==> src/rtl/bp_pkg.sv <==
// Shared types and constants for the branch prediction slice.
//   state_t : resolver FSM states
//   entry_t : in-flight prediction record at the default 32-bit PC width
//   PC_STEP : fall-through increment for a not-taken branch
package bp_pkg;

  typedef enum logic {
    RUN   = 1'b0,
    FLUSH = 1'b1
  } state_t;

  localparam int unsigned PC_W    = 32;
  localparam int unsigned PC_STEP = 4;

  typedef struct packed {
    logic [PC_W-1:0] pc;
    logic            taken;
    logic [PC_W-1:0] target;
  } entry_t;

endpackage

==> src/rtl/bp_fifo.sv <==
// Parameterised circular FIFO with wrap-around pointers and an entry count.
//   clock, reset         : rising-edge clock, async active-low reset
//   push / wdata         : write one entry (ignored when full)
//   pop / rdata          : drop the oldest entry (ignored when empty); rdata shows it
//   clear                : empty the FIFO, takes priority over push/pop
//   full, empty, count   : occupancy status
module bp_fifo #(
  parameter int unsigned WIDTH = 65,
  parameter int unsigned DEPTH = 8
) (
  input  logic                     clock,
  input  logic                     reset,
  input  logic                     push,
  input  logic                     pop,
  input  logic                     clear,
  input  logic [WIDTH-1:0]         wdata,
  output logic [WIDTH-1:0]         rdata,
  output logic                     full,
  output logic                     empty,
  output logic [$clog2(DEPTH):0]   count
);

  localparam int unsigned AW = $clog2(DEPTH);

  logic [WIDTH-1:0] mem [DEPTH];
  logic [AW-1:0]    wr_ptr;
  logic [AW-1:0]    rd_ptr;
  logic             push_ok;
  logic             pop_ok;

  assign full    = (count == (AW+1)'(DEPTH));
  assign empty   = (count == '0);
  assign push_ok = push && !full;
  assign pop_ok  = pop && !empty;
  assign rdata   = mem[rd_ptr];

  // DEPTH is a power of two, so the pointers wrap by natural overflow.
  always_ff @(posedge clock or negedge reset) begin
    if (!reset) begin
      wr_ptr <= '0;
      rd_ptr <= '0;
      count  <= '0;
    end else if (clear) begin
      wr_ptr <= '0;
      rd_ptr <= '0;
      count  <= '0;
    end else begin
      if (push_ok) wr_ptr <= wr_ptr + AW'(1);
      if (pop_ok)  rd_ptr <= rd_ptr + AW'(1);
      case ({push_ok, pop_ok})
        2'b10:   count <= count + (AW+1)'(1);
        2'b01:   count <= count - (AW+1)'(1);
        default: count <= count;
      endcase
    end
  end

  always_ff @(posedge clock) begin
    if (push_ok && !clear) mem[wr_ptr] <= wdata;
  end

endmodule

==> src/rtl/branch_resolver.sv <==
// In-order branch resolution unit. Queues issued predictions, compares the
// oldest against the execute outcome, drives the predictor table update,
// flushes and redirects fetch on a mispredict, and keeps hit/miss counts.
//   clock, reset                         : rising-edge clock, async active-low reset
//   pred_valid/pc/taken/target, pred_ready : prediction enqueue handshake
//   res_valid/taken, res_ready           : outcome handshake for the oldest entry
//   fix_valid/pc/result                  : registered table-update strobe
//   flush, redirect_pc                   : registered one-cycle flush and fetch target
//   hit_count, miss_count                : saturating statistics
//   occupancy                            : queued entries
module branch_resolver
  import bp_pkg::*;
#(
  parameter int unsigned n            = 32,
  parameter int unsigned DEPTH        = 8,
  parameter int unsigned FLUSH_CYCLES = 2
) (
  input  logic                     clock,
  input  logic                     reset,
  input  logic                     pred_valid,
  input  logic [n-1:0]             pred_pc,
  input  logic                     pred_taken,
  input  logic [n-1:0]             pred_target,
  output logic                     pred_ready,
  input  logic                     res_valid,
  input  logic                     res_taken,
  output logic                     res_ready,
  output logic                     fix_valid,
  output logic [n-1:0]             fix_pc,
  output logic                     fix_result,
  output logic                     flush,
  output logic [n-1:0]             redirect_pc,
  output logic [n-1:0]             hit_count,
  output logic [n-1:0]             miss_count,
  output logic [$clog2(DEPTH):0]   occupancy
);

  localparam int unsigned CW = $clog2(FLUSH_CYCLES) + 1;

  typedef struct packed {
    logic [n-1:0] pc;
    logic         taken;
    logic [n-1:0] target;
  } slot_t;

  slot_t           wr_slot;
  slot_t           head;
  logic            full;
  logic            empty;
  logic            enq;
  logic            deq;
  logic            hit;
  logic            miss;
  logic [n-1:0]    redirect_next;

  state_t          state;
  state_t          state_next;
  logic [CW-1:0]   flush_cnt;
  logic [CW-1:0]   flush_cnt_next;

  assign wr_slot    = '{pc: pred_pc, taken: pred_taken, target: pred_target};
  assign pred_ready = (state == RUN) && !full;
  assign res_ready  = (state == RUN) && !empty;
  assign enq        = pred_valid && pred_ready;
  assign deq        = res_valid && res_ready;
  assign hit        = deq && (res_taken == head.taken);
  assign miss       = deq && (res_taken != head.taken);

  assign redirect_next = res_taken ? head.target : head.pc + n'(PC_STEP);

  // A mispredict clears the queue, which also drops any same-cycle enqueue.
  bp_fifo #(
    .WIDTH($bits(slot_t)),
    .DEPTH(DEPTH)
  ) u_fifo (
    .clock (clock),
    .reset (reset),
    .push  (enq && !miss),
    .pop   (hit),
    .clear (miss),
    .wdata (wr_slot),
    .rdata (head),
    .full  (full),
    .empty (empty),
    .count (occupancy)
  );

  always_ff @(posedge clock or negedge reset) begin
    if (!reset) begin
      state     <= RUN;
      flush_cnt <= '0;
    end else begin
      state     <= state_next;
      flush_cnt <= flush_cnt_next;
    end
  end

  always_comb begin
    state_next     = state;
    flush_cnt_next = flush_cnt;
    case (state)
      RUN: begin
        if (miss) begin
          state_next     = FLUSH;
          flush_cnt_next = CW'(FLUSH_CYCLES - 1);
        end
      end
      FLUSH: begin
        if (flush_cnt == '0) state_next = RUN;
        else                 flush_cnt_next = flush_cnt - CW'(1);
      end
      default: state_next = RUN;
    endcase
  end

  always_ff @(posedge clock or negedge reset) begin
    if (!reset) begin
      fix_valid   <= 1'b0;
      fix_pc      <= '0;
      fix_result  <= 1'b0;
      flush       <= 1'b0;
      redirect_pc <= '0;
      hit_count   <= '0;
      miss_count  <= '0;
    end else begin
      fix_valid <= deq;
      flush     <= miss;
      if (deq) begin
        fix_pc     <= head.pc;
        fix_result <= res_taken;
      end
      if (miss) redirect_pc <= redirect_next;
      if (hit && (hit_count != '1))   hit_count  <= hit_count + n'(1);
      if (miss && (miss_count != '1)) miss_count <= miss_count + n'(1);
    end
  end

endmodule

==> config.mk <==
export PLATFORM = ihp-sg13g2
export DESIGN_NAME = branch_resolver
export DESIGN_NICKNAME = d
export VERILOG_FILES = /design/src/rtl/bp_pkg.sv /design/src/rtl/bp_fifo.sv /design/src/rtl/branch_resolver.sv
export SDC_FILE = /design/constraint.sdc
export NUM_CORES = 1
export LEC_CHECK = 0
export CORE_ASPECT_RATIO = 1.1
export CORE_UTILIZATION = 55
export CTS_CLUSTER_SIZE = 8
export DETAILED_ROUTE_END_ITERATION = 7
export DONT_BUFFER_PORTS = 1
export PLACE_DENSITY = 0.71
export SLEW_MARGIN = 20
export SYNTH_ARGS = -nofsm -noshare
export SYNTH_HDL_FRONTEND = slang
export SYNTH_SLANG_ARGS = --single-unit
==> constraint.sdc <==
create_clock -name clock -period 5.2 [get_ports clock]
set_input_delay 1.56 -clock clock [delete_from_list [all_inputs] [get_ports clock]]
set_output_delay 1.56 -clock clock [all_outputs]
set_load 0.02 [all_outputs]
==> results of run 1 <==
metal layers:
layer | vias up | wire length (µm) | global-route usage
Metal3 | 214 | 50120 | 0.1848
Metal4 | 6 | 1319 | 0.0005962
Metal5 | - | 22 | 0
Metal1 | 9009 | - | -
Metal2 | 8252 | 51790 | 0.2387
worst max-delay path, cell delays in order, from the launching register on:
cell and delay, ps:
dfrbpq_1 480, buf_1 410, mux4_1 330, mux2_2 200, xnor2_1 320, nand2_2 250
and3_1 180, nand3b_1 190, buf_1 320, buf_1 220, buf_1 220, mux2_1 210
power by group through the flow:
stage,logic (mW),registers (mW),clock network [mW]
floorplan,4.06,10.5,0
global placement,4.60,10.9,0
detailed placement,4.67,10.9,0
CTS,4.71,10.9,4.71
global route,5.08,11.0,4.89
finish,4.71,10.9,4.69
layout make-up:
type | instances | area share
multi-input combinational | 1232 | 0.3278
sequential | 664 | 0.5109
timing repair buffer | 169 | 0.01938
clock buffer | 113 | 0.08050
inverter | 24 | 0.002223
tie | 520 | 0.05927
synth_stat cells (4+ instances only):
library cell and n:
xor2_1 24, nor2_1 29, buf_16 25, buf_1 132, nand2_1 69, and4_1 9, o21ai_1 57, nor3_1 31
nand3b_1 4, xnor2_1 57, or2_1 8, and3_1 14, nand3_1 51, buf_2 38, buf_4 19, dfrbpq_1 664
nor2b_1 17, mux2_2 5, a21oi_1 48, and2_1 15, mux2_1 585, nand4_1 27, mux4_1 130, nand2b_1 21
a21o_1 5, buf_8 42, nor4_1 6, a22oi_1 4, inv_1 22
through the flow:
step	area, µm²	hold WS, ps	utilization
final	63670	306.9	0.6161
after global routing	63670	317.4	0.6161
after CTS	63670	298.3	0.6161
after detailed placement	58550	289.6	0.5665
after global placement	58550	268.9	0.5665
after floorplan	61020	260.0	-
worst min path at each step:
| stage | slack [ps] | from | end |
|---|---|---|---|
| after floorplan | 260 | flush_cnt[1]$_DFFE_PN0P_ | flush_cnt[1]$_DFFE_PN0P_ |
| after global placement | 270 | flush_cnt[1]$_DFFE_PN0P_ | flush_cnt[1]$_DFFE_PN0P_ |
| after detailed placement | 290 | flush_cnt[1]$_DFFE_PN0P_ | flush_cnt[1]$_DFFE_PN0P_ |
| after CTS | 300 | flush_cnt[1]$_DFFE_PN0P_ | flush_cnt[1]$_DFFE_PN0P_ |
| after global routing | 320 | flush_cnt[1]$_DFFE_PN0P_ | flush_cnt[1]$_DFFE_PN0P_ |
| final | 310 | flush_cnt[1]$_DFFE_PN0P_ | flush_cnt[1]$_DFFE_PN0P_ |
cells by family (layout without fill, tap and decap cells):
family	count (synthesis)	count (layout)	share of synthesized area
flops	664	664	0.5682
other cells	1	520	0.0001268
xor+xnor	81	81	0.02054
buf+inv	280	306	0.06716
simple gates	315	315	0.05131
mux	720	720	0.2737
compound gates	116	116	0.01901
registers in the layout (all words and copies together), names as in the netlist:
name           count
u_fifo.mem       520
fix_pc            32
flush              1
redirect_pc       32
u_fifo.count       4
hit_count         32
fix_valid          1
state              1
miss_count        32
fix_result         1
u_fifo.rd_ptr      3
u_fifo.wr_ptr      3
flush_cnt          2
==> summary.md, run 1 <==
| Metric | Value |
|---|---|
| Worst setup margin | `between 1500 and 2000 ps` |
| Outcome | `finished, violations left` |
| Worst-path clk slew | `around 20 ps` |
| Fillers | `~4700` |
| CTS Buf Count | `100` |
| Root buffer selected by CTS | `buf_16` |
| Hold buffer count at cts | `0` |
| Final hold violation count | `0` |
| Crit Path Category | `flip-flop to flip-flop` |
| FF+latch area | `around 33000 µm²` |
| Vias in the first global route | `roughly 19000` |
| Pwr Total | `roughly 20 mW` |
| Worst vdd ir | `~0.0053 V` |
| Routed vias | `~17000` |
| Hpwl dp | `about 78 mm` |
| Layout net count | `around 2800` |
| Final ANT Viol Nets | `0` |
| Wirelength per Cell | `approximately 38 µm` |
| I/O Buffers | `0` |
| Die width | `about 340 µm` |
| Worst-path fanout max | `8` |
| Violated checks | `fanout limit` |
| DP Worst Slack | `1555 ps` |
| Share of cells above drive strength 1 | `0.04996` |
| Leakage | `2965 nW` |
| Synthesized area per cell | `approximately 26 µm²` |
| Most frequent cells in the layout | `664 x dfrbpq_1, 585 x mux2_1, 520 x tiehi` |
| Syn. warnings | `1` |
| Seq/Total Area, Yosys | `0.5682` |
| Max-fanout violation count | `1` |
| Starting Density | `0.5540` |
| Starting DRT DRC Count | `835` |
| Hold Path Class | `flip-flop to flip-flop` |
| Core ar. | `103300 µm²` |
| TAP cells | `0` |
| Distinct cells, synth | `38` |
| Cell total after placement | `roughly 2600` |
| DR vias/cell | `between 6 and 7` |
| Routability congestion estimate | `around 0.5` |
| Crit path DAT | `~3700 ps` |
| Worst setup path end | `u_fifo.mem[3][44]$_DFFE_PP_` |
| Net Sw Frac | `0.2269` |
| Power Dens Cells | `318.3 nW/µm²` |
| First-pass GRT wire length | `about 150 mm` |
| DIE AREA | `127900 µm²` |
| Clk Latency, worst-skew pair | `~350 ps` |
| Worst r2r src | `u_fifo.rd_ptr[0]$_DFFE_PN0P_` |
| Post-layout min period | `approximately 3500 ps` |
| Beginning of the critical path | `u_fifo.rd_ptr[0]$_DFFE_PN0P_` |
| RR Endpoint | `u_fifo.mem[3][44]$_DFFE_PP_` |
| Pre-antenna DRT Iters | `5` |
| GRT Residual Overflow | `0` |
| Min-Delay Path Depth | `1` |
| Final setup TNS | `0 ps` |
| Slew Limit Headroom | `0.7170` |
| Critical Path RT | `5420 ps` |
| Initial antenna violation count | `0` |
| Period utilization | `0.6639` |
| Clock tree sinks | `664` |
| Ant diodes | `0` |
| Final setup fails | `0` |
| Post-route insts no fill | `around 2700` |
| PostCTS Resize Cnt | `0` |
| Worst Skew | `10.51 ps` |
| R2r setup slk | `roughly 1700 ps` |
| Flop pwr share | `0.536` |
| Final Max Tran Viols | `0` |
| Row count | `89` |
| Post-synthesis cell area | `approximately 57000 µm²` |
| Combinational fraction of design power | `0.232` |
| Die height | `around 370 µm` |
| Largest net degree at the start of global routing | `about 150` |
| Worst slew pin tran | `roughly 700 ps` |
| Fmax | `around 290 MHz` |
| Switching Power | `~4.6 mW` |
| Synth Flop Type | `dfrbpq_1` |
| Clk pwr share | `0.231` |
| Drt total wl | `103.3 mm` |
| CTS Buffer Depth | `3` |
| Setup crit end kind | `flip-flop` |
| Cell taking the most area after synthesis | `dfrbpq_1` |
| Post-CTS Setup Bufs | `0` |
| Max_cap viols | `0` |
| Power Internal | `about 16 mW` |
| Gate Count Post-Synth | `2177` |
| Reg2Reg Depth | `11` |
| GRT Util Overall | `0.1050` |
| P&R area growth vs syn | `11.22%` |
| RSZ-0062 raised after global routing | `false` |
| Ranking of synthesized cells by area | `dfrbpq_1 57%, mux2_1 19%, mux4_1 8.7%` |
| Clock H-tree levels | `4` |
| Ports | `around 210` |
| TritonCTS clock tree | `done` |
| Top cell type's share of synthesized area | `0.5682` |
| Element type at the critical path start | `flip-flop` |
| Multi-input gate area | `between 20000 and 25000 µm²` |
| Number of synthesized register bits | `664` |
| DRC Markers | `0` |
| Commonest non-fill, non-tap cell in the layout | `dfrbpq_1` |
(Power assumes the default switching activity.)
==> run 2: changes to the inputs <==
Settings changed: ABC_AREA set to 1.
Clock period 5.2 ns to 3.4 ns, I/O delays scaled along.
==> run 2 against run 1 <==
Compared with the run above: the run still ends with fanout limit unresolved; sequential power grew 49%; sequential share of layout area decreased by 2.0 points; global-route usage is 1.5 points higher; first-iteration DRC count up 69%; worst setup slack got worse by 1500 ps; total power up 48%; hold slack lost 32 ps; critical endpoint is now u_fifo.mem[4][53]$_DFFE_PP_; cell count increased by 58%; clock skew barely moved; sequential cell count unchanged.
==> summary.md, run 2 <==
| Metric | Value |
|---|---|
| Outcome | `finished, violations left` |
| Violated checks | `fanout limit` |
| Starting Density | `0.5580` |
| Worst Skew | `just over 10 ps` |
| Syn. warnings | `1` |
| Fmax | `between 300 and 400 MHz` |
| Vias in the first global route | `approximately 25000` |
| Multi-input gate area | `roughly 20000 µm²` |
| Commonest non-fill, non-tap cell in the layout | `nand2_1` |
| Most frequent cells in the layout | `673 x nand2_1, 664 x dfrbpq_1, 520 x tiehi` |
| Routability congestion estimate | `between 0.5 and 0.6` |
| Gate Count Post-Synth | `between 3000 and 4000` |
| P&R area growth vs syn | `16.80%` |
| Pre-antenna DRT Iters | `5` |
| First-pass GRT wire length | `~180 mm` |
| DRC Markers | `0` |
| Synthesized area per cell | `between 15 and 20 µm²` |
| Worst-path fanout max | `8` |
| Clock tree sinks | `roughly 660` |
| Worst setup margin | `278.7 ps` |
| DR vias/cell | `5.888` |
| Worst slew pin tran | `a little over 400 ps` |
| CTS Buffer Depth | `3` |
| Cell taking the most area after synthesis | `dfrbpq_1` |
| Hold Path Class | `flip-flop to flip-flop` |
| Min-Delay Path Depth | `1` |
| Hpwl dp | `approximately 90 mm` |
| Ranking of synthesized cells by area | `dfrbpq_1 57%, nand2_1 8.6%, o21ai_1 7.5%` |
| Largest net degree at the start of global routing | `about 150` |
| Setup crit end kind | `flip-flop` |
| TAP cells | `0` |
| TritonCTS clock tree | `done` |
| Critical Path RT | `3610 ps` |
| Post-layout min period | `3121 ps` |
| CP Cell Sequence | `inv_1, buf_2, buf_1, nor2_1, o21ai_1, a21oi_1, xnor2_1, nand2_1, inv_1, nor2_1, inv_1, nor2_1, inv_1, nor3_1, buf_2, buf_2, buf_1, nor2_1, a21oi_1` |
| Slew Limit Headroom | `0.8375` |
| Ant diodes | `0` |
| I/O Buffers | `0` |
| Count leader, synth | `nand2_1` |
| Power Dens Cells | `around 450 nW/µm²` |
| GRT Residual Overflow | `0` |
| Clk Latency, worst-skew pair | `350 ps` |
| Max-fanout violation count | `1` |
| Root buffer selected by CTS | `buf_16` |
| Core ar. | `~100000 µm²` |
| FF+latch area | `around 33000 µm²` |
| Layout net count | `approximately 4400` |
| Post-synthesis cell area | `56750 µm²` |
| Pwr Total | `roughly 30 mW` |
| Fillers | `a little over 5000` |
| Clock H-tree levels | `4` |
| Distinct cells, synth | `30` |
| Worst vdd ir | `between 0.02 and 0.025 V` |
| Max_cap viols | `0` |
| Initial antenna violation count | `0` |
| Synth Flop Type | `dfrbpq_1` |
| Die width | `approximately 340 µm` |
| Max reg flops | `520` |
| Seq/Total Area, Yosys | `0.5732` |
| CP max stage delay | `between 200 and 300 ps` |
| Element type at the critical path start | `flip-flop` |
| Top cell type's share of synthesized area | `0.5732` |
| Die height | `roughly 370 µm` |
| Final ANT Viol Nets | `0` |
| Crit Path Category | `flip-flop to flip-flop` |
| DIE AREA | `around 130000 µm²` |
| CTS Buf Count | `100` |
| Final hold violation count | `0` |
| Final setup fails | `0` |
| Leakage | `roughly 2600 nW` |
| Starting DRT DRC Count | `between 1000 and 1500` |
| Largest register by flop count | `u_fifo.mem` |
| Ports | `207` |
| Row count | `88` |
| Crit path DAT | `roughly 3300 ps` |
| Wirelength per Cell | `27.50 µm` |
| GRT Util Overall | `0.1203` |
| Final Max Tran Viols | `0` |
| Number of synthesized register bits | `roughly 660` |
| DP Worst Slack | `about 170 ps` |
| Routed vias | `approximately 25000` |
| Post-synth top cells | `673 x nand2_1, 664 x dfrbpq_1, 470 x o21ai_1` |
| Period utilization | `0.9180` |
| Reg2Reg Depth | `19` |
| Share of cells above drive strength 1 | `0.04243` |
| Worst-path clk slew | `20 ps` |
| Drt total wl | `118.6 mm` |
| Critical path's slowest cell | `xnor2_1` |
run 2: cell types whose count changed after synthesis, sizes merged, moves of 20 or more:
cell and change:
a21o +20, a21oi +403, a22oi +46, buf +23, inv +254, mux2 -587, mux4 -130, nand2 +611
nand3 +164, nor2 +256, o21ai +413
run 2: cells by family after synthesis:
group	count (synthesis)	synth area share
simple gates	1273	0.1758
compound gates	1009	0.1657
flops	664	0.5732
buf+inv	557	0.06756
xor+xnor	65	0.01663
mux	3	0.0009592
other cells	1	0.0001279
run 2: per-stage QoR:
stage	std cells	cell area (µm²)	hold WS (ps)	TNS, ps	utilization
finish	4313	66290	274.7	0	0.6517
global route	4313	66290	286.0	-19.19	0.6517
CTS	4308	66230	277.4	0	0.6512
detailed placement	4195	61110	268.6	0	0.6008
global placement	4195	61110	266.2	0	0.6008
floorplan	4091	60520	256.7	0	-
run 2: worst paths after layout:
kind | start | to | slack (ps)
setup / recovery | u_fifo.rd_ptr[0]$_DFFE_PN0P_ | u_fifo.mem[4][53]$_DFFE_PP_ | 280
hold / removal | flush_cnt[1]$_DFFE_PN0P_ | flush_cnt[1]$_DFFE_PN0P_ | 270
setup reg to reg | u_fifo.rd_ptr[0]$_DFFE_PN0P_ | u_fifo.mem[4][53]$_DFFE_PP_ | 280
hold reg to reg | flush_cnt[1]$_DFFE_PN0P_ | flush_cnt[1]$_DFFE_PN0P_ | 270
max in group asynchronous | reset | fix_pc[2]$_DFFE_PN0P_ | 2480
min in group asynchronous | reset | hit_count[7]$_DFFE_PN0P_ | 780
run 2: what timing repair did:
action                                  CTS  global route
setup buffers                             0             5
endpoints found under the setup margin    0            43
gates resized for setup                   0             4
hold buffers                              0             0
run 2: layer usage:
layer	up-vias	routed length, µm	global-route usage
Metal1	13280	-	-
Metal3	536	56180	0.2052
Metal2	11570	59020	0.2817
Metal5	-	135	0
Metal4	8	3294	0.0008683
run 2: critical path: cells and delay by family (launching register included):
kind            cells  cell delay [ps]
buf+inv             9             1340
flops               1              260
xor+xnor            1              280
simple gates        6              750
compound gates      3              350
run 2: area by class of cell:
type,instances,share of cell area
clock buffers,113,0.07733
inverters,278,0.02302
multi-input cells,2350,0.3075
flip-flops and latches,664,0.4907
tie cells,520,0.05693
repair buffers,388,0.04445
run 2: where the power goes:
part           switching [mW]  total [mW]  internal, mW
registers                1.40        16.2          14.8
clock network            2.38        7.20          4.82
logic                    4.41        6.64          2.23
total                    8.19        30.1          21.9
==> run 3: changes to the inputs <==
Settings changed: MAX_ROUTING_LAYER set to Metal4.
==> run 3 against run 2 <==
Compared with the run above: the run still ends with fanout limit unresolved; maximum frequency increased by 0.88%; count of clock-buffer cells in the layout stayed put; largest power group unchanged; wire length about the same; non-clock buffer count unchanged; cell area unchanged; critical path type unchanged; die area unchanged; sequential power is essentially flat; combinational power is essentially flat; core utilization unchanged; highest routed layer is now Metal4; via count fell by 0.56%.
==> summary.md, run 3 (same netlist as run 2, synthesis figures left out) <==
| Metric | Value |
|---|---|
| Max-fanout violation count | `1` |
| Ports | `207` |
| TAP cells | `0` |
| P&R area growth vs syn | `16.80%` |
| Pwr Total | `30.06 mW` |
| I/O Buffers | `0` |
| DR vias/cell | `between 5 and 6` |
| Worst Hold Path EP | `flush_cnt[1]$_DFFE_PN0P_` |
| Die width | `341.3 µm` |
| DRC Markers | `0` |
| Ant diodes | `0` |
| CP max stage delay | `~280 ps` |
| Clock H-tree levels | `4` |
| Power Dens Cells | `453.5 nW/µm²` |
| Max reg flops | `between 500 and 600` |
| Worst r2r src | `u_fifo.rd_ptr[0]$_DFFE_PN0P_` |
| Leakage | `2582 nW` |
| Clk Latency, worst-skew pair | `around 350 ps` |
| Multi-input gate area | `20380 µm²` |
| Reg2Reg Depth | `19` |
| Fillers | `5056` |
| Hold Path Class | `flip-flop to flip-flop` |
| Hold_sp | `flush_cnt[1]$_DFFE_PN0P_` |
| Core ar. | `101700 µm²` |
| Die height | `roughly 370 µm` |
| Starting DRT DRC Count | `between 1000 and 1500` |
| Vias in the first global route | `~25000` |
| Hpwl dp | `just over 90 mm` |
| Max_cap viols | `0` |
| Final hold violation count | `0` |
| GRT Residual Overflow | `0` |
| Crit Path Category | `flip-flop to flip-flop` |
| Starting Density | `0.5580` |
| Worst Skew | `approximately 9.4 ps` |
| Post-route insts no fill | `4313` |
| Drt total wl | `between 100 and 150 mm` |
| Outcome | `finished, violations left` |
| GRT Util Overall | `0.1661` |
| Critical Path RT | `roughly 3600 ps` |
| Most frequent CP cell | `inv_1` |
| Layout net count | `roughly 4400` |
| Worst slew pin tran | `just over 400 ps` |
| First-pass GRT wire length | `between 150 and 200 mm` |
| Most frequent cells in the layout | `673 x nand2_1, 664 x dfrbpq_1, 520 x tiehi` |
| Share of cells above drive strength 1 | `0.04243` |
| Routed vias | `between 20000 and 30000` |
| CTS Buffer Depth | `3` |
| Setup crit end kind | `flip-flop` |
| Min-Delay Path Depth | `1` |
| Worst path bufs/invs | `9` |
| Final Max Tran Viols | `0` |
| Largest net degree at the start of global routing | `145` |
| Levels on crit path | `19` |
| Post-layout min period | `about 3100 ps` |
| Worst-path fanout max | `8` |
| RR Endpoint | `u_fifo.mem[0][0]$_DFFE_PP_` |
| Largest register by flop count | `u_fifo.mem` |
| Initial antenna violation count | `0` |
| Element type at the critical path start | `flip-flop` |
| Critical path's slowest cell | `xnor2_1` |
| Commonest non-fill, non-tap cell in the layout | `nand2_1` |
| Fmax | `roughly 320 MHz` |
| CTS Buf Count | `100` |
| Period utilization | `0.9100` |
| Critical path's top delay family | `buffers and inverters` |
| Violated checks | `fanout limit` |
| Routability congestion estimate | `roughly 0.63` |
| Final ANT Viol Nets | `0` |
| Wirelength per Cell | `27.53 µm` |
| Worst-path clk slew | `20 ps` |
| FF+latch area | `between 30000 and 40000 µm²` |
| Pre-antenna DRT Iters | `5` |
| R2r setup slk | `roughly 310 ps` |
| Clock tree sinks | `approximately 660` |
| Root buffer selected by CTS | `buf_16` |
| Worst vdd ir | `roughly 0.02 V` |
| Crit path DAT | `roughly 3300 ps` |
| TritonCTS clock tree | `done` |
| DIE AREA | `126900 µm²` |
| Slew Limit Headroom | `0.8396` |
| CP Cell Sequence | `inv_1, buf_2, buf_1, nor2_1, o21ai_1, a21oi_1, xnor2_1, nand2_1, inv_1, nor2_1, inv_1, nor2_1, inv_1, nor3_1, buf_4, buf_1, buf_1, nand2_1, o21ai_1` |
| Row count | `88` |
| Cell total after placement | `around 4200` |
| Final setup fails | `0` |
## run 3: report_power, final
part	switching, mW	internal [mW]
clock	2.38	4.82
sequential	1.40	14.8
combinational	4.41	2.23
total	8.19	21.9
## run 3: how the worst max path moves through the flow
stage	from	end	slack, ps
6_report	u_fifo.rd_ptr[0]$_DFFE_PN0P_	u_fifo.mem[0][0]$_DFFE_PP_	310
5_1_grt	miss_count[0]$_DFFE_PN0P_	miss_count[7]$_DFFE_PN0P_	-20
4_1_cts	miss_count[0]$_DFFE_PN0P_	miss_count[7]$_DFFE_PN0P_	160
3_5_place_dp	miss_count[0]$_DFFE_PN0P_	miss_count[7]$_DFFE_PN0P_	170
3_3_place_gp	miss_count[1]$_DFFE_PN0P_	miss_count[7]$_DFFE_PN0P_	270
2_1_floorplan	miss_count[0]$_DFFE_PN0P_	miss_count[1]$_DFFE_PN0P_	850
## run 3: repair_timing
item                                    4_1_cts  5_1_grt
endpoints found under the setup margin        0       42
gates resized for setup                       0        4
hold buffers                                  0        0
setup buffers                                 0        5
## run 3: final cells by class
type,count,area share
Clock buffer,113,0.07733
Multi-Input combinational cell,2350,0.3075
Tie cell,520,0.05693
Inverter,278,0.02302
Timing Repair Buffer,388,0.04445
Sequential cell,664,0.4907
## run 3: per-stage QoR
step / area, µm² / worst slack, ps / TNS (ps) / hold slack [ps] / util
floorplan: 60520 / 845.6 / 0 / 256.7 / -
global placement: 61110 / 266.5 / 0 / 266.2 / 0.6008
detailed placement: 61110 / 173.4 / 0 / 268.6 / 0.6008
CTS: 66230 / 155.2 / 0 / 277.4 / 0.6512
global route: 66290 / -15.17 / -19.28 / 285.9 / 0.6517
finish: 66290 / 306.0 / 0 / 273.3 / 0.6517
## run 3: layer usage
| layer | GRT usage | share of wire | routed length, µm |
|---|---|---|---|
| Metal2 | 0.2812 | 0.49 | 58740 |
| Metal5 | - | 0 | 0 |
| Metal3 | 0.2051 | 0.47 | 56200 |
| Metal4 | 0.001803 | 0.032 | 3788 |
